<file path="src/rtl/vm_pkg.sv">
// Shared vending-machine money definitions: widths, coin values and FSM state codes.
// Reused by the deposit, owner withdrawal and display blocks.
package vm_pkg;

  localparam int W = 11;

  localparam logic [W-1:0] MAX   = {W{1'b1}};
  localparam logic [W-1:0] ZERO  = 11'd0;
  localparam logic [W-1:0] COIN0 = 11'd1;
  localparam logic [W-1:0] COIN1 = 11'd5;
  localparam logic [W-1:0] COIN2 = 11'd10;
  localparam logic [W-1:0] COIN3 = 11'd25;

  typedef logic [W-1:0] money_t;

  localparam logic [1:0] ST_IDLE    = 2'd0;
  localparam logic [1:0] ST_COLLECT = 2'd1;
  localparam logic [1:0] ST_VEND    = 2'd2;
  localparam logic [1:0] ST_CHANGE  = 2'd3;

  function automatic money_t coin_value(input logic [1:0] coin_type);
    money_t v;
    case (coin_type)
      2'd0:    v = COIN0;
      2'd1:    v = COIN1;
      2'd2:    v = COIN2;
      2'd3:    v = COIN3;
      default: v = COIN0;
    endcase
    return v;
  endfunction

endpackage

</file>
<file path="src/rtl/coin_deposit_if.sv">
// Customer/owner-facing signal bundle of the coin deposit block.
// master drives the strobes; slave is the deposit block itself.
interface coin_deposit_if;
  import vm_pkg::*;

  logic       mode;
  logic       coin_valid;
  logic [1:0] coin_type;
  logic       vend_req;
  money_t     price;
  logic       cancel;
  logic       change_ack;
  logic       owner_take;
  money_t     credit;
  money_t     machine_money;
  logic       vend_ok;
  logic       coin_reject;
  money_t     change;
  logic       change_valid;
  logic       redlight;

  modport master (
    output mode, coin_valid, coin_type, vend_req, price, cancel, change_ack, owner_take,
    input  credit, machine_money, vend_ok, coin_reject, change, change_valid, redlight
  );

  modport slave (
    input  mode, coin_valid, coin_type, vend_req, price, cancel, change_ack, owner_take,
    output credit, machine_money, vend_ok, coin_reject, change, change_valid, redlight
  );

endinterface

</file>
<file path="src/rtl/coin_deposit_sat_add.sv">
// W-bit adder with overflow flag; the sum saturates at MAX so it never wraps.
module money_sat_add
  import vm_pkg::*;
(
  input  money_t a,
  input  money_t b,
  output money_t sum,
  output logic   ovf
);

  logic [W:0] wide_s;

  // Widened add, then clamp on carry-out.
  always_comb begin
    wide_s = {1'b0, a} + {1'b0, b};
    ovf    = wide_s[W];
    if (wide_s[W]) begin
      sum = MAX;
    end else begin
      sum = wide_s[W-1:0];
    end
  end

endmodule

</file>
<file path="src/rtl/coin_deposit.sv">
// Customer credit accumulation, purchase into the bank and change return handshake.
// Purchase accounting lands on the edge that accepts vend_req, so VEND shows the results.
module coin_deposit
  import vm_pkg::*;
(
  input  logic          clk,
  input  logic          rst_n,
  coin_deposit_if.slave bus
);

  logic [1:0] state_r, state_s;
  money_t     credit_r, credit_s;
  money_t     bank_r, bank_s;
  money_t     change_r, change_s;
  logic       change_valid_r, change_valid_s;
  logic       vend_ok_r, vend_ok_s;
  logic       coin_reject_r, coin_reject_s;
  logic       redlight_r, redlight_s;

  money_t     coin_amt_s, credit_sum_s, bank_sum_s;
  logic       credit_ovf_s, bank_ovf_s, coin_ok_s;

  assign coin_amt_s = coin_value(bus.coin_type);
  assign coin_ok_s  = bus.coin_valid && !bus.mode && !credit_ovf_s;

  money_sat_add u_credit_add (.a(credit_r), .b(coin_amt_s), .sum(credit_sum_s), .ovf(credit_ovf_s));
  money_sat_add u_bank_add   (.a(bank_r),   .b(bus.price),  .sum(bank_sum_s),   .ovf(bank_ovf_s));

  // Next-state and next-output decode.
  always_comb begin
    state_s        = state_r;
    credit_s       = credit_r;
    bank_s         = bank_r;
    change_s       = change_r;
    change_valid_s = change_valid_r;
    vend_ok_s      = 1'b0;
    coin_reject_s  = 1'b0;
    redlight_s     = 1'b0;
    case (state_r)
      ST_IDLE: begin
        if (coin_ok_s) begin
          credit_s = credit_sum_s;
          state_s  = ST_COLLECT;
        end else begin
          coin_reject_s = bus.coin_valid;
        end
      end
      ST_COLLECT: begin
        if (bus.cancel) begin
          coin_reject_s  = bus.coin_valid;
          change_s       = credit_r;
          change_valid_s = 1'b1;
          state_s        = ST_CHANGE;
        end else if (bus.vend_req && !bus.mode) begin
          coin_reject_s = bus.coin_valid;
          if ((bus.price > credit_r) || bank_ovf_s) begin
            redlight_s = 1'b1;
          end else begin
            bank_s    = bank_sum_s;
            vend_ok_s = 1'b1;
            change_s  = credit_r - bus.price;
            credit_s  = ZERO;
            state_s   = ST_VEND;
          end
        end else if (coin_ok_s) begin
          credit_s = credit_sum_s;
        end else begin
          coin_reject_s = bus.coin_valid;
        end
      end
      ST_VEND: begin
        coin_reject_s = bus.coin_valid;
        if (change_r != ZERO) begin
          change_valid_s = 1'b1;
          state_s        = ST_CHANGE;
        end else begin
          state_s = ST_IDLE;
        end
      end
      ST_CHANGE: begin
        coin_reject_s = bus.coin_valid;
        if (change_valid_r && bus.change_ack) begin
          change_valid_s = 1'b0;
          change_s       = ZERO;
          credit_s       = ZERO;
          state_s        = ST_IDLE;
        end else begin
          state_s = ST_CHANGE;
        end
      end
      default: begin
        state_s        = ST_IDLE;
        credit_s       = ZERO;
        change_s       = ZERO;
        change_valid_s = 1'b0;
      end
    endcase
    // A purchase add in flight beats the owner's clear; the owner retries.
    if (bus.owner_take && bus.mode && (state_r != ST_VEND)) begin
      bank_s = ZERO;
    end else begin
      bank_s = bank_s;
    end
  end

  // State and output registers.
  always_ff @(posedge clk or negedge rst_n) begin
    if (!rst_n) begin
      state_r        <= ST_IDLE;
      credit_r       <= ZERO;
      bank_r         <= ZERO;
      change_r       <= ZERO;
      change_valid_r <= 1'b0;
      vend_ok_r      <= 1'b0;
      coin_reject_r  <= 1'b0;
      redlight_r     <= 1'b0;
    end else begin
      state_r        <= state_s;
      credit_r       <= credit_s;
      bank_r         <= bank_s;
      change_r       <= change_s;
      change_valid_r <= change_valid_s;
      vend_ok_r      <= vend_ok_s;
      coin_reject_r  <= coin_reject_s;
      redlight_r     <= redlight_s;
    end
  end

  assign bus.credit        = credit_r;
  assign bus.machine_money = bank_r;
  assign bus.change        = change_r;
  assign bus.change_valid  = change_valid_r;
  assign bus.vend_ok       = vend_ok_r;
  assign bus.coin_reject   = coin_reject_r;
  assign bus.redlight      = redlight_r;

endmodule

</file>
<file path="src/flat_wrapper.sv">
// flat-port wrapper written by rule: the top's interface ports become plain ports
module coin_deposit_flat import vm_pkg::*;
  (clk, rst_n, bus_mode, bus_coin_valid, bus_coin_type, bus_vend_req, bus_price, bus_cancel, bus_change_ack, bus_owner_take, bus_credit, bus_machine_money, bus_vend_ok, bus_coin_reject, bus_change, bus_change_valid, bus_redlight);
  coin_deposit_if bus_i ();
  input  logic clk;
  input  logic rst_n;
  input wire logic [$bits(bus_i.mode)-1:0] bus_mode;
  input wire logic [$bits(bus_i.coin_valid)-1:0] bus_coin_valid;
  input wire logic [$bits(bus_i.coin_type)-1:0] bus_coin_type;
  input wire logic [$bits(bus_i.vend_req)-1:0] bus_vend_req;
  input wire logic [$bits(bus_i.price)-1:0] bus_price;
  input wire logic [$bits(bus_i.cancel)-1:0] bus_cancel;
  input wire logic [$bits(bus_i.change_ack)-1:0] bus_change_ack;
  input wire logic [$bits(bus_i.owner_take)-1:0] bus_owner_take;
  output wire logic [$bits(bus_i.credit)-1:0] bus_credit;
  output wire logic [$bits(bus_i.machine_money)-1:0] bus_machine_money;
  output wire logic [$bits(bus_i.vend_ok)-1:0] bus_vend_ok;
  output wire logic [$bits(bus_i.coin_reject)-1:0] bus_coin_reject;
  output wire logic [$bits(bus_i.change)-1:0] bus_change;
  output wire logic [$bits(bus_i.change_valid)-1:0] bus_change_valid;
  output wire logic [$bits(bus_i.redlight)-1:0] bus_redlight;
  assign bus_i.mode = bus_mode;
  assign bus_i.coin_valid = bus_coin_valid;
  assign bus_i.coin_type = bus_coin_type;
  assign bus_i.vend_req = bus_vend_req;
  assign bus_i.price = bus_price;
  assign bus_i.cancel = bus_cancel;
  assign bus_i.change_ack = bus_change_ack;
  assign bus_i.owner_take = bus_owner_take;
  assign bus_credit = bus_i.credit;
  assign bus_machine_money = bus_i.machine_money;
  assign bus_vend_ok = bus_i.vend_ok;
  assign bus_coin_reject = bus_i.coin_reject;
  assign bus_change = bus_i.change;
  assign bus_change_valid = bus_i.change_valid;
  assign bus_redlight = bus_i.redlight;
  coin_deposit u_core (.clk(clk), .rst_n(rst_n), .bus(bus_i));
endmodule
</file>
<file path="config.mk">
export PLATFORM = asap7
export DESIGN_NAME = coin_deposit_flat
export DESIGN_NICKNAME = d
export VERILOG_FILES = /design/src/rtl/vm_pkg.sv /design/src/rtl/coin_deposit_if.sv /design/src/rtl/coin_deposit_sat_add.sv /design/src/rtl/coin_deposit.sv /design/src/flat_wrapper.sv
export SDC_FILE = /design/constraint.sdc
export NUM_CORES = 1
export LEC_CHECK = 0
export BUFFER_PORTS_ARGS = -buffer_cell BUFx4_ASAP7_75t_R
export CORE_MARGIN = 1
export CORE_UTILIZATION = 54
export CORNER = BC
export DETAILED_ROUTE_END_ITERATION = 7
export GPL_TIMING_DRIVEN = 0
export PLACE_DENSITY_LB_ADDON = 0.25
export SYNTH_ARGS = -nofsm -noshare
export SYNTH_HDL_FRONTEND = slang
export SYNTH_SLANG_ARGS = --single-unit
</file>
<file path="constraint.sdc">
# times in ps, capacitances in fF
create_clock -name clk -period 270 [get_ports clk]
set_input_delay 40.5 -clock clk [delete_from_list [all_inputs] [get_ports clk]]
set_output_delay 40.5 -clock clk [all_outputs]
set_load 1 [all_outputs]
</file>
==> impl_metrics.ini, run 1 <==
[clock_network]
cts_sinks = 39
htree_levels = 2
cts_buffers = 5
cts_tree = done
clockRootBuffer = BUFx2
clkTransAtPathRegs_ps = 29
clock_latency_ps = 42
cts.path.max_buffers = 2

[synth]
synth_largest_area_cell = DFFASRHQNx1
synth_seq_cells = 39
yosys-top-cells-count = INVx1, DFFASRHQNx1, AO21x1
yosysMostFrequentCell = INVx1
synth-async-reset-ratio_pct = 100
synth_area_per_cell_um2 = 0.127
yosysWarnings = 1
syn_inst = 454
yosysUniqueCellTypes = 45
syn-cell-area_um2 = 57.5
ys_seq_area_share_pct = 25.7
ys_top_cells_by_area = DFFASRHQNx1, XNOR2x2, AO21x1
synth_top_area_share_pct = 25.7
ys_dominant_reg_cell = DFFASRHQNx1

[critical_path]
r2r_start = u_core.bus.machine_money[0]
reg2reg_to = u_core.bus.machine_money[7]
crit_arrival_ps = 332
slowest_delay_ps = 46
slowest_stage = DFFASRHQNx1
crit_buf_inv = 4
crit_type = reg -> reg
critical_path.cell_chain = INVx2 > NAND2x2 > FAx1 > INVx1 > FAx1 > INVx1 > MAJx2 > AOI211x1 > OA31x2 > OR4x2 > BUFx6f > OAI21x1 > AND3x2
cp-start-kind = register
path_max_fanout = 5
reg2regPathDepth = 13
worstPathRequired_ps = 298
r2r_slack_ps = -34
cp_top_family = simple AND/OR/NAND/NOR gates
endpoint_kind = register

[sta]
fmax_mhz = 3290
relSlewSlack_pct = 70.9
finalMaxSlewViolations = 0
setup_viol = 36
finalCritPeriodShare_pct = 113
fin_setup_tns_ps = -882
holdWs_ps = 2.96
worst_slack_ps = -33.9
rsz0062_at_grt = yes
fin_skew_ps = 5.21
timing.final.hold_violations = 0
period_minus_slack_ps = 304
tightest_slew_ps = 93.0

[die]
rows = 37
die_h_um = 12.3
initial_core_util_pct = 56.1
die_x_um = 12.3
die_area_um2 = 152
coreArea_um2 = 102
io-pin-count = 58

[drt]
first_pass_iters = 3
drt_wl_total_mm = 1.31
wl_m4_um = 142
wl_per_cell_um = 1.98
drtIter0Drc = 128
via_count = 4713
antenna_left = 0
wl_m3_um = 659
via_per_inst = 7.16
drt-m2-wl_um = 473
drc = 0

[place]
port_buffers = 50
hpwl_um = 984
numPlacedInstances = 616
gp_congestion = 0.569

[grt]
grt_pass1_vias = 4264
grt_pass1_wl_mm = 2.05
grt_max_degree = 40
grt-ovfl-total = 0
grt_usage_pct = 10.4

[cells_and_area]
syn_to_final_growth_pct = 23.8
num-nets-final = 608
diodes = 0
fill_cells = 559
layout-drive-gt1-share_pct = 48.5
fin_cells = 658

[power]
p_per_area_nw_per_um2 = 18600
peakVddDrop_uv = 11000
power.leakage_uw = 0.0470

[min_path]
worstHoldPathType = in -> async

[run_status]
status = finished, violations left
violations = negative setup slack

[job]
cap_violations = 0
==> registers in the layout, indices dropped and copies added, names as in the netlist <==
signal / count
u_core.bus.coin_reject: 1
u_core.bus.change_valid: 1
u_core.bus.change: 11
u_core.bus.machine_money: 11
u_core.bus.vend_ok: 1
u_core.bus.redlight: 1
u_core.bus.credit: 11
u_core.state_r: 2
==> worst max-delay path by stage <==
stage | slack [ps] | cells past startpoint | from | to
after global placement | -60 | 13 | bus_price[0] | u_core.bus.machine_money[8]
after detailed placement | -62 | 13 | bus_price[0] | u_core.bus.machine_money[8]
after CTS | -36 | 13 | u_core.bus.machine_money[0] | u_core.bus.machine_money[10]
final | -34 | 13 | u_core.bus.machine_money[0] | u_core.bus.machine_money[7]
after floorplan | -26 | 13 | u_core.bus.machine_money[0] | u_core.bus.machine_money[8]
after global routing | -41 | 13 | u_core.bus.machine_money[0] | u_core.bus.machine_money[10]
==> where the power goes <==
part	switching, µW	total [µW]	internal, µW
logic	439	923	484
clock network	79.2	137	57.4
registers	29.8	263	234
total	548	1320	775
==> through the flow <==
stage	worst slack, ps	utilization [%]	power [µW]	area, µm²
CTS	-36.0	68.6	1300	70.3
floorplan	-26.5	-	945	59.7
global placement	-60.1	65.3	1100	66.9
global route	-41.0	69.4	1370	71.2
finish	-33.9	69.4	1320	71.2
detailed placement	-61.9	65.3	1110	66.9
==> layer usage <==
metal / GRT usage, % / vias to the layer above / share of wire [%]
M1: - / 1782 / -
M2: 24.7 / 2611 / 36
M3: 21.3 / 280 / 50
M4: 2.35 / 40 / 11
M5: 2.46 / 0 / 2.4
M6: 0 / 0 / 0
M7: 0 / - / 0
==> placed cells by master, fill, tap and decap left out, types with 10 or more instances in the layout <==
| cell | Yosys | final |
|---|---|---|
| INVx1 | 55 | 52 |
| BUFx4 | 0 | 50 |
| DFFASRHQNx1 | 39 | 39 |
| TIEHIx1 | 1 | 39 |
| BUFx3 | 7 | 32 |
| AO21x1 | 31 | 31 |
| XNOR2x2 | 25 | 25 |
| BUFx2 | 19 | 23 |
| AND2x2 | 26 | 23 |
| OA21x2 | 22 | 22 |
| OAI21x1 | 22 | 22 |
| NAND2x1 | 23 | 21 |
| OR3x1 | 21 | 21 |
| AND4x1 | 15 | 15 |
| BUFx6f | 4 | 13 |
| MAJx2 | 13 | 13 |
| OR2x2 | 13 | 13 |
| OA211x2 | 12 | 12 |
| XOR2x2 | 11 | 11 |
| AND3x1 | 10 | 10 |
==> cells by family after synthesis <==
kind of cell,after synthesis,synth area share (%)
adders and majority gates,17,4.39
and+or+nand+nor,135,21.9
xor gates and xnor gates,36,10.0
DFF,39,25.7
buffers and inverters,92,9.54
AOI/OAI and AO/OA,134,28.3
other,1,0.0761
==> timing repair <==
item / in CTS / in global routing
hold endpoints to repair: 0 / 0
pin swaps: 30 / 16
cloned: 4 / 0
setup endpoints to repair: 36 / 36
gates resized for setup: 10 / 3
hold buffers: 0 / 0
setup buffers: 22 / 8
==> final cells by class <==
class	count	area (µm²)	share of cell area [%]
multi-input combinational	323	37.6	52.9
sequential	39	14.8	20.8
timing repair buffer	83	8.37	11.8
buffer	31	2.90	4.08
inverter	61	2.86	4.02
tap	74	2.16	3.03
tie	39	1.71	2.40
clock buffer	7	0.671	0.943
clock inverter	1	0.0875	0.123
Note: power is estimated with default switching activity, not from simulation.
==> inputs of run 2 (changes only) <==
CTS_BUF_LIST = BUFx16f_ASAP7_75t_R   (was default)
==> run 2 against run 1 <==
Net effect:
- the run still ends with negative setup slack unresolved
- clock power grew 99%
- count of clock-buffer cells in the layout shrank 2
- critical path depth shrank 2
- flip-flop and latch count is the same
- hold slack gained 14 ps
- sequential power is essentially flat
- critical path type unchanged
- utilization grew 0.74 points
- global-route usage grew 0.12 points
- final cell count shrank 0.30%
- sequential share of layout area shrank 0.22 points
==> impl_metrics.ini, run 2 (synthesis gave the netlist of run 1 again) <==
[critical_path]
r2r_slack_ps = -28
crit_type = reg -> reg
crit_path_start = u_core.bus.credit[0]
reg2regPathDepth = 11
crit_buf_inv = 2
r2r_start = u_core.bus.credit[0]
slowest_delay_ps = 42
crit_path_end = u_core.bus.change[6]
worstPathRequired_ps = 288
reg2reg_to = u_core.bus.change[6]
cp_top_family = compound AO/OA/AOI/OAI gates
endpoint_kind = register
cp-start-kind = register
slowest_stage = DFFASRHQNx1
critical_path.cell_chain = BUFx6f > NAND2x2 > FAx1 > FAx1 > OA211x2 > OA21x2 > OA31x2 > AO31x2 > BUFx6f > AND4x1 > AO21x2
cp.depth = 11
crit_arrival_ps = 316
path_max_fanout = 5

[sta]
setup_viol = 36
finalCritPeriodShare_pct = 111
holdWs_ps = 16.6
finalMaxSlewViolations = 0
fmax_mhz = 3350
tightest_slew_ps = 92.2
timing.final.hold_violations = 0
period_minus_slack_ps = 298
relSlewSlack_pct = 71.2
rsz0062_at_grt = yes
worst_slack_ps = -28.5
fin_skew_ps = 2.16

[place]
gp_congestion = 0.569
port_buffers = 50
hpwl_um = 984
dpl_cell_area_um2 = 66.9

[grt]
grt_pass1_wl_mm = 2.06
grt_pass1_vias = 4258
grt_max_degree = 40
grt-ovfl-total = 0
grt_usage_pct = 10.6

[drt]
via_count = 4729
drt_wl_total_mm = 1.31
first_pass_iters = 4
wl_per_cell_um = 1.99
antenna_left = 0
drtIter0Drc = 104
drc = 0
via_per_inst = 7.21

[cells_and_area]
final_cell_mix = INVx1, BUFx4, DFFASRHQNx1, TIEHIx1
syn_to_final_growth_pct = 25.1
fill_cells = 550
layout_commonest_cell = INVx1
diodes = 0
num-nets-final = 606
postLayoutCellArea_um2 = 71.9
layout-drive-gt1-share_pct = 48.1

[clock_network]
cts_sinks = 39
clockRootBuffer = BUFx16f
clock_latency_ps = 33
cts_tree = done
clkTransAtPathRegs_ps = 9
cts_buffers = 5
cts.path.max_buffers = 2
htree_levels = 2

[die]
die_area_um2 = 152
coreArea_um2 = 102
io-pin-count = 58
rows = 37
initial_core_util_pct = 56.1
die_x_um = 12.3
die_h_um = 12.3

[power]
p_per_area_nw_per_um2 = 20300
power.leakage_uw = 0.0478
peakVddDrop_uv = 11500

[job]
cap_violations = 0

[run_status]
violations = negative setup slack
status = finished, violations left

[min_path]
worstHoldPathType = in -> async
run 2: cell types whose count changed in the layout (fill, tap and decap cells not counted), sizes merged:
cell | previous run | this run
BUF | 121 | 117
INV | 62 | 64
run 2: repair_timing:
item                       in CTS  in global routing
pin swaps                      25                 12
hold buffers                    0                  0
gates resized for setup        10                  0
setup buffers                  22                  6
cloned                          4                  0
setup endpoints to repair      36                 36
run 2: area by class of cell:
cell class | count | area [µm²] | share of cell area [%]
buffer | 31 | 2.90 | 4.03
clock buffer | 5 | 1.60 | 2.23
clock inverter | 3 | 0.190 | 0.264
inverter | 61 | 2.86 | 3.97
multi-input combinational | 323 | 37.6 | 52.3
sequential | 39 | 14.8 | 20.6
tap | 74 | 2.16 | 3.00
tie | 39 | 1.71 | 2.37
timing repair buffer | 81 | 8.09 | 11.3
run 2: per-layer routing:
layer  global-route usage, %  routed length [µm]  up-vias
M7                         0                   0        -
M4                      2.51                 159       38
M1                         -                   -     1778
M3                      21.3                 649      327
M6                         0                   0        0
M5                      2.71                  34        0
M2                      24.9                 465     2586
run 2: stage by stage:
stage,power [µW],setup slack (ps),std cells,utilization (%),TNS (ps)
after CTS,1440,-33.3,650,69.6,-680
after global routing,1510,-36.0,656,70.2,-895
final,1460,-28.5,656,70.2,-627
after detailed placement,1110,-61.9,616,65.3,-1400
after global placement,1100,-60.1,616,65.3,-1309
after floorplan,945,-26.5,492,-,-401
run 2: power breakdown:
group          internal [µW]  leakage [µW]  switching, µW
sequential               236       0.00412           30.0
clock                    173       0.00174           99.1
combinational            484        0.0419            439
run 2: how the worst min path moves through the flow:
| stage | startpoint | cells after the start | to |
|---|---|---|---|
| final | rst_n | 1 | u_core.bus.machine_money[1] |
| after global routing | rst_n | 1 | u_core.bus.machine_money[2] |
| after CTS | rst_n | 1 | u_core.bus.machine_money[2] |
| after detailed placement | u_core.bus.change[10] | 2 | u_core.bus.change[10] |
| after global placement | u_core.bus.change[10] | 2 | u_core.bus.change[10] |
| after floorplan | rst_n | 0 | u_core.bus.change[0] |
==> inputs of run 3 (changes only) <==
SYNTH_HIERARCHICAL = 1   (was default)
SYNTH_MINIMUM_KEEP_SIZE = 0   (was default)
==> run 3 against run 2 <==
Net effect:
- critical endpoint is now u_core/bus.change[1]
- global-route usage fell by 0.40 points
- highest routed layer unchanged
- largest power group is now clock
- the run still ends with negative setup slack unresolved
- synthesized area rose by 6.9%
- largest cell class unchanged
- count of clock-buffer cells in the layout did not move
==> impl_metrics.ini, run 3 <==
[power]
p_comb_share_pct = 23.0
swShare_pct = 30.3
p_clk_share_pct = 52.8
p_per_area_nw_per_um2 = 6310
peakVddDrop_uv = 6190
p_sw_uw = 154
seqPwrFrac_pct = 24.2
power.leakage_uw = 0.0616
intPower_uw = 355

[critical_path]
r2r_start = u_core/bus.machine_money[6]
worstPathRequired_ps = 297
reg2reg_to = u_core/bus.change[1]
crit_path_start = u_core/bus.machine_money[6]
crit_path_end = u_core/bus.change[1]
cp-start-kind = register
endpoint_kind = register
crit_type = reg -> reg
r2r_slack_ps = -11
path_max_fanout = 5
crit_arrival_ps = 307
reg2regPathDepth = 11

[grt]
grt_usage_pct = 10.2
grt-ovfl-total = 0
grt_pass1_wl_mm = 2.18
grt_max_degree = 40
grt_pass1_vias = 4672

[sta]
relSlewSlack_pct = 75.2
timing.final.hold_violations = 0
tightest_slew_ps = 79.4
setup_viol = 30
fin_setup_tns_ps = -188
fin_skew_ps = 3.52
worst_slack_ps = -10.5
period_minus_slack_ps = 281
fmax_mhz = 3560
rsz0062_at_grt = yes
finalMaxSlewViolations = 0
finalCritPeriodShare_pct = 104

[synth]
synth_largest_area_cell = DFFASRHQNx1
ys_seq_area_share_pct = 24.1
syn_inst = 486
syn-cell-area_um2 = 61.5
ys_dominant_reg_cell = DFFASRHQNx1
synth_seq_cells = 39
ys_top_cells_by_area = DFFASRHQNx1, XOR2x2, AND2x2
synth-async-reset-ratio_pct = 100
synth_area_per_cell_um2 = 0.126
yosysWarnings = 35
yosysUniqueCellTypes = 42
synth_top_area_share_pct = 24.1
yosys-top-cells-count = INVx1, AND2x2, AO21x1
yosysMostFrequentCell = INVx1

[drt]
drt_wl_total_mm = 1.37
wl_per_cell_um = 1.82
via_per_inst = 6.69
first_pass_iters = 4
drtIter0Drc = 79
via_count = 5044
drt-m2-wl_um = 503
drc = 0
antenna_left = 0
wl_m4_um = 115
wl_m3_um = 724

[cells_and_area]
num-nets-final = 699
layout_commonest_cell = BUFx3
final_cell_mix = BUFx3, BUFx4, DFFASRHQNx1, TIEHIx1, AO21x1
fill_cells = 579
diodes = 0
syn_to_final_growth_pct = 31.2
layout-drive-gt1-share_pct = 58.1

[place]
detailedPlace.worstSlack_ps = -57.9
gp_congestion = 0.558
port_buffers = 57
hpwl_um = 1000

[die]
die_x_um = 12.7
coreArea_um2 = 112
io-pin-count = 58
die_area_um2 = 160
die_h_um = 12.7
rows = 39
initial_core_util_pct = 54.9

[clock_network]
hold_buffers = 0
cts_buffers = 5
clkTransAtPathRegs_ps = 11
cts_tree = done
htree_levels = 2
clockRootBuffer = BUFx16f
clock_latency_ps = 33
cts_sinks = 39
cts.path.max_buffers = 2

[run_status]
status = finished, violations left
violations = negative setup slack

[min_path]
worstHoldPathType = in -> async

[job]
cap_violations = 0
-- run 3: area by class of cell --
class | instances | area [µm²] | share of cell area, %
clock buffer | 5 | 1.60 | 1.99
sequential | 39 | 14.8 | 18.3
tie | 66 | 2.89 | 3.58
multi-input combinational | 369 | 42.8 | 53.0
inverter | 57 | 2.89 | 3.58
tap | 78 | 2.27 | 2.82
clock inverter | 3 | 0.204 | 0.253
timing repair buffer | 120 | 11.6 | 14.3
buffer | 17 | 1.69 | 2.10
-- run 3: how the worst min path moves through the flow --
stage | from | endpoint | cells after the start
global placement | u_core/bus.change[3] | u_core/bus.change[3] | 2
floorplan | rst_n | u_core/bus.change[0] | 0
global route | rst_n | u_core/bus.machine_money[10] | 1
finish | rst_n | u_core/bus.vend_ok | 1
CTS | rst_n | u_core/bus.vend_ok | 1
detailed placement | u_core/bus.change[3] | u_core/bus.change[3] | 2
-- run 3: worst max-delay path, stage by stage (launching register included) --
cell         delay (ps)
DFFASRHQNx1          46
INVx2                10
XOR2x2               23
OA211x2              30
AND2x2               16
AO221x2              29
OR3x1                22
OA211x2              23
AO21x2               24
BUFx6f               17
AO21x1               16
OA21x2               13
-- run 3: power by group through the flow --
stage	Clock (µW)	Sequential (µW)	Combinational [µW]
finish	269	123	117
global route	277	123	122
CTS	269	123	115
detailed placement	0	125	112
global placement	0	125	111
floorplan	0	125	82.8
-- run 3: logic make-up (layout without fill, tap and decap cells) --
family | after synthesis | count (layout) | synth area share (%)
buffers and inverters | 76 | 202 | 6.95
AND/OR/NAND/NOR | 154 | 154 | 22.4
XOR/XNOR | 51 | 51 | 13.3
flip-flops | 39 | 39 | 24.1
other | 2 | 66 | 0.142
adder cells (fa/ha/maj) | 19 | 19 | 4.41
AO/OA/AOI/OAI | 145 | 145 | 28.7
-- run 3: routing by layer --
layer,part of all wire [%],track usage (%),vias to the layer above
M7,0,0,-
M6,0,0,0
M5,2.1,2.10,0
M4,8.4,1.91,35
M3,53,22.6,297
M2,37,22.4,2731
M1,-,-,1981
-- run 3: what timing repair did --
action / in CTS / in global routing
pin swaps: 27 / 29
gates cloned: 2 / 2
setup buffers: 47 / 13
endpoints found under the setup margin: 32 / 33
hold endpoints to repair: 0 / 0
gates resized for setup: 25 / 8
-- run 3: per-stage QoR --
step	util, %	hold slack (ps)	cells	total power (µW)	cell area [µm²]
final	72.0	19.2	754	509	80.7
after global placement	64.9	52.4	685	236	72.7
after detailed placement	64.9	52.5	685	237	72.7
after CTS	71.0	20.7	742	507	79.5
after global routing	72.0	21.1	754	522	80.7
after floorplan	-	23.6	550	208	64.6
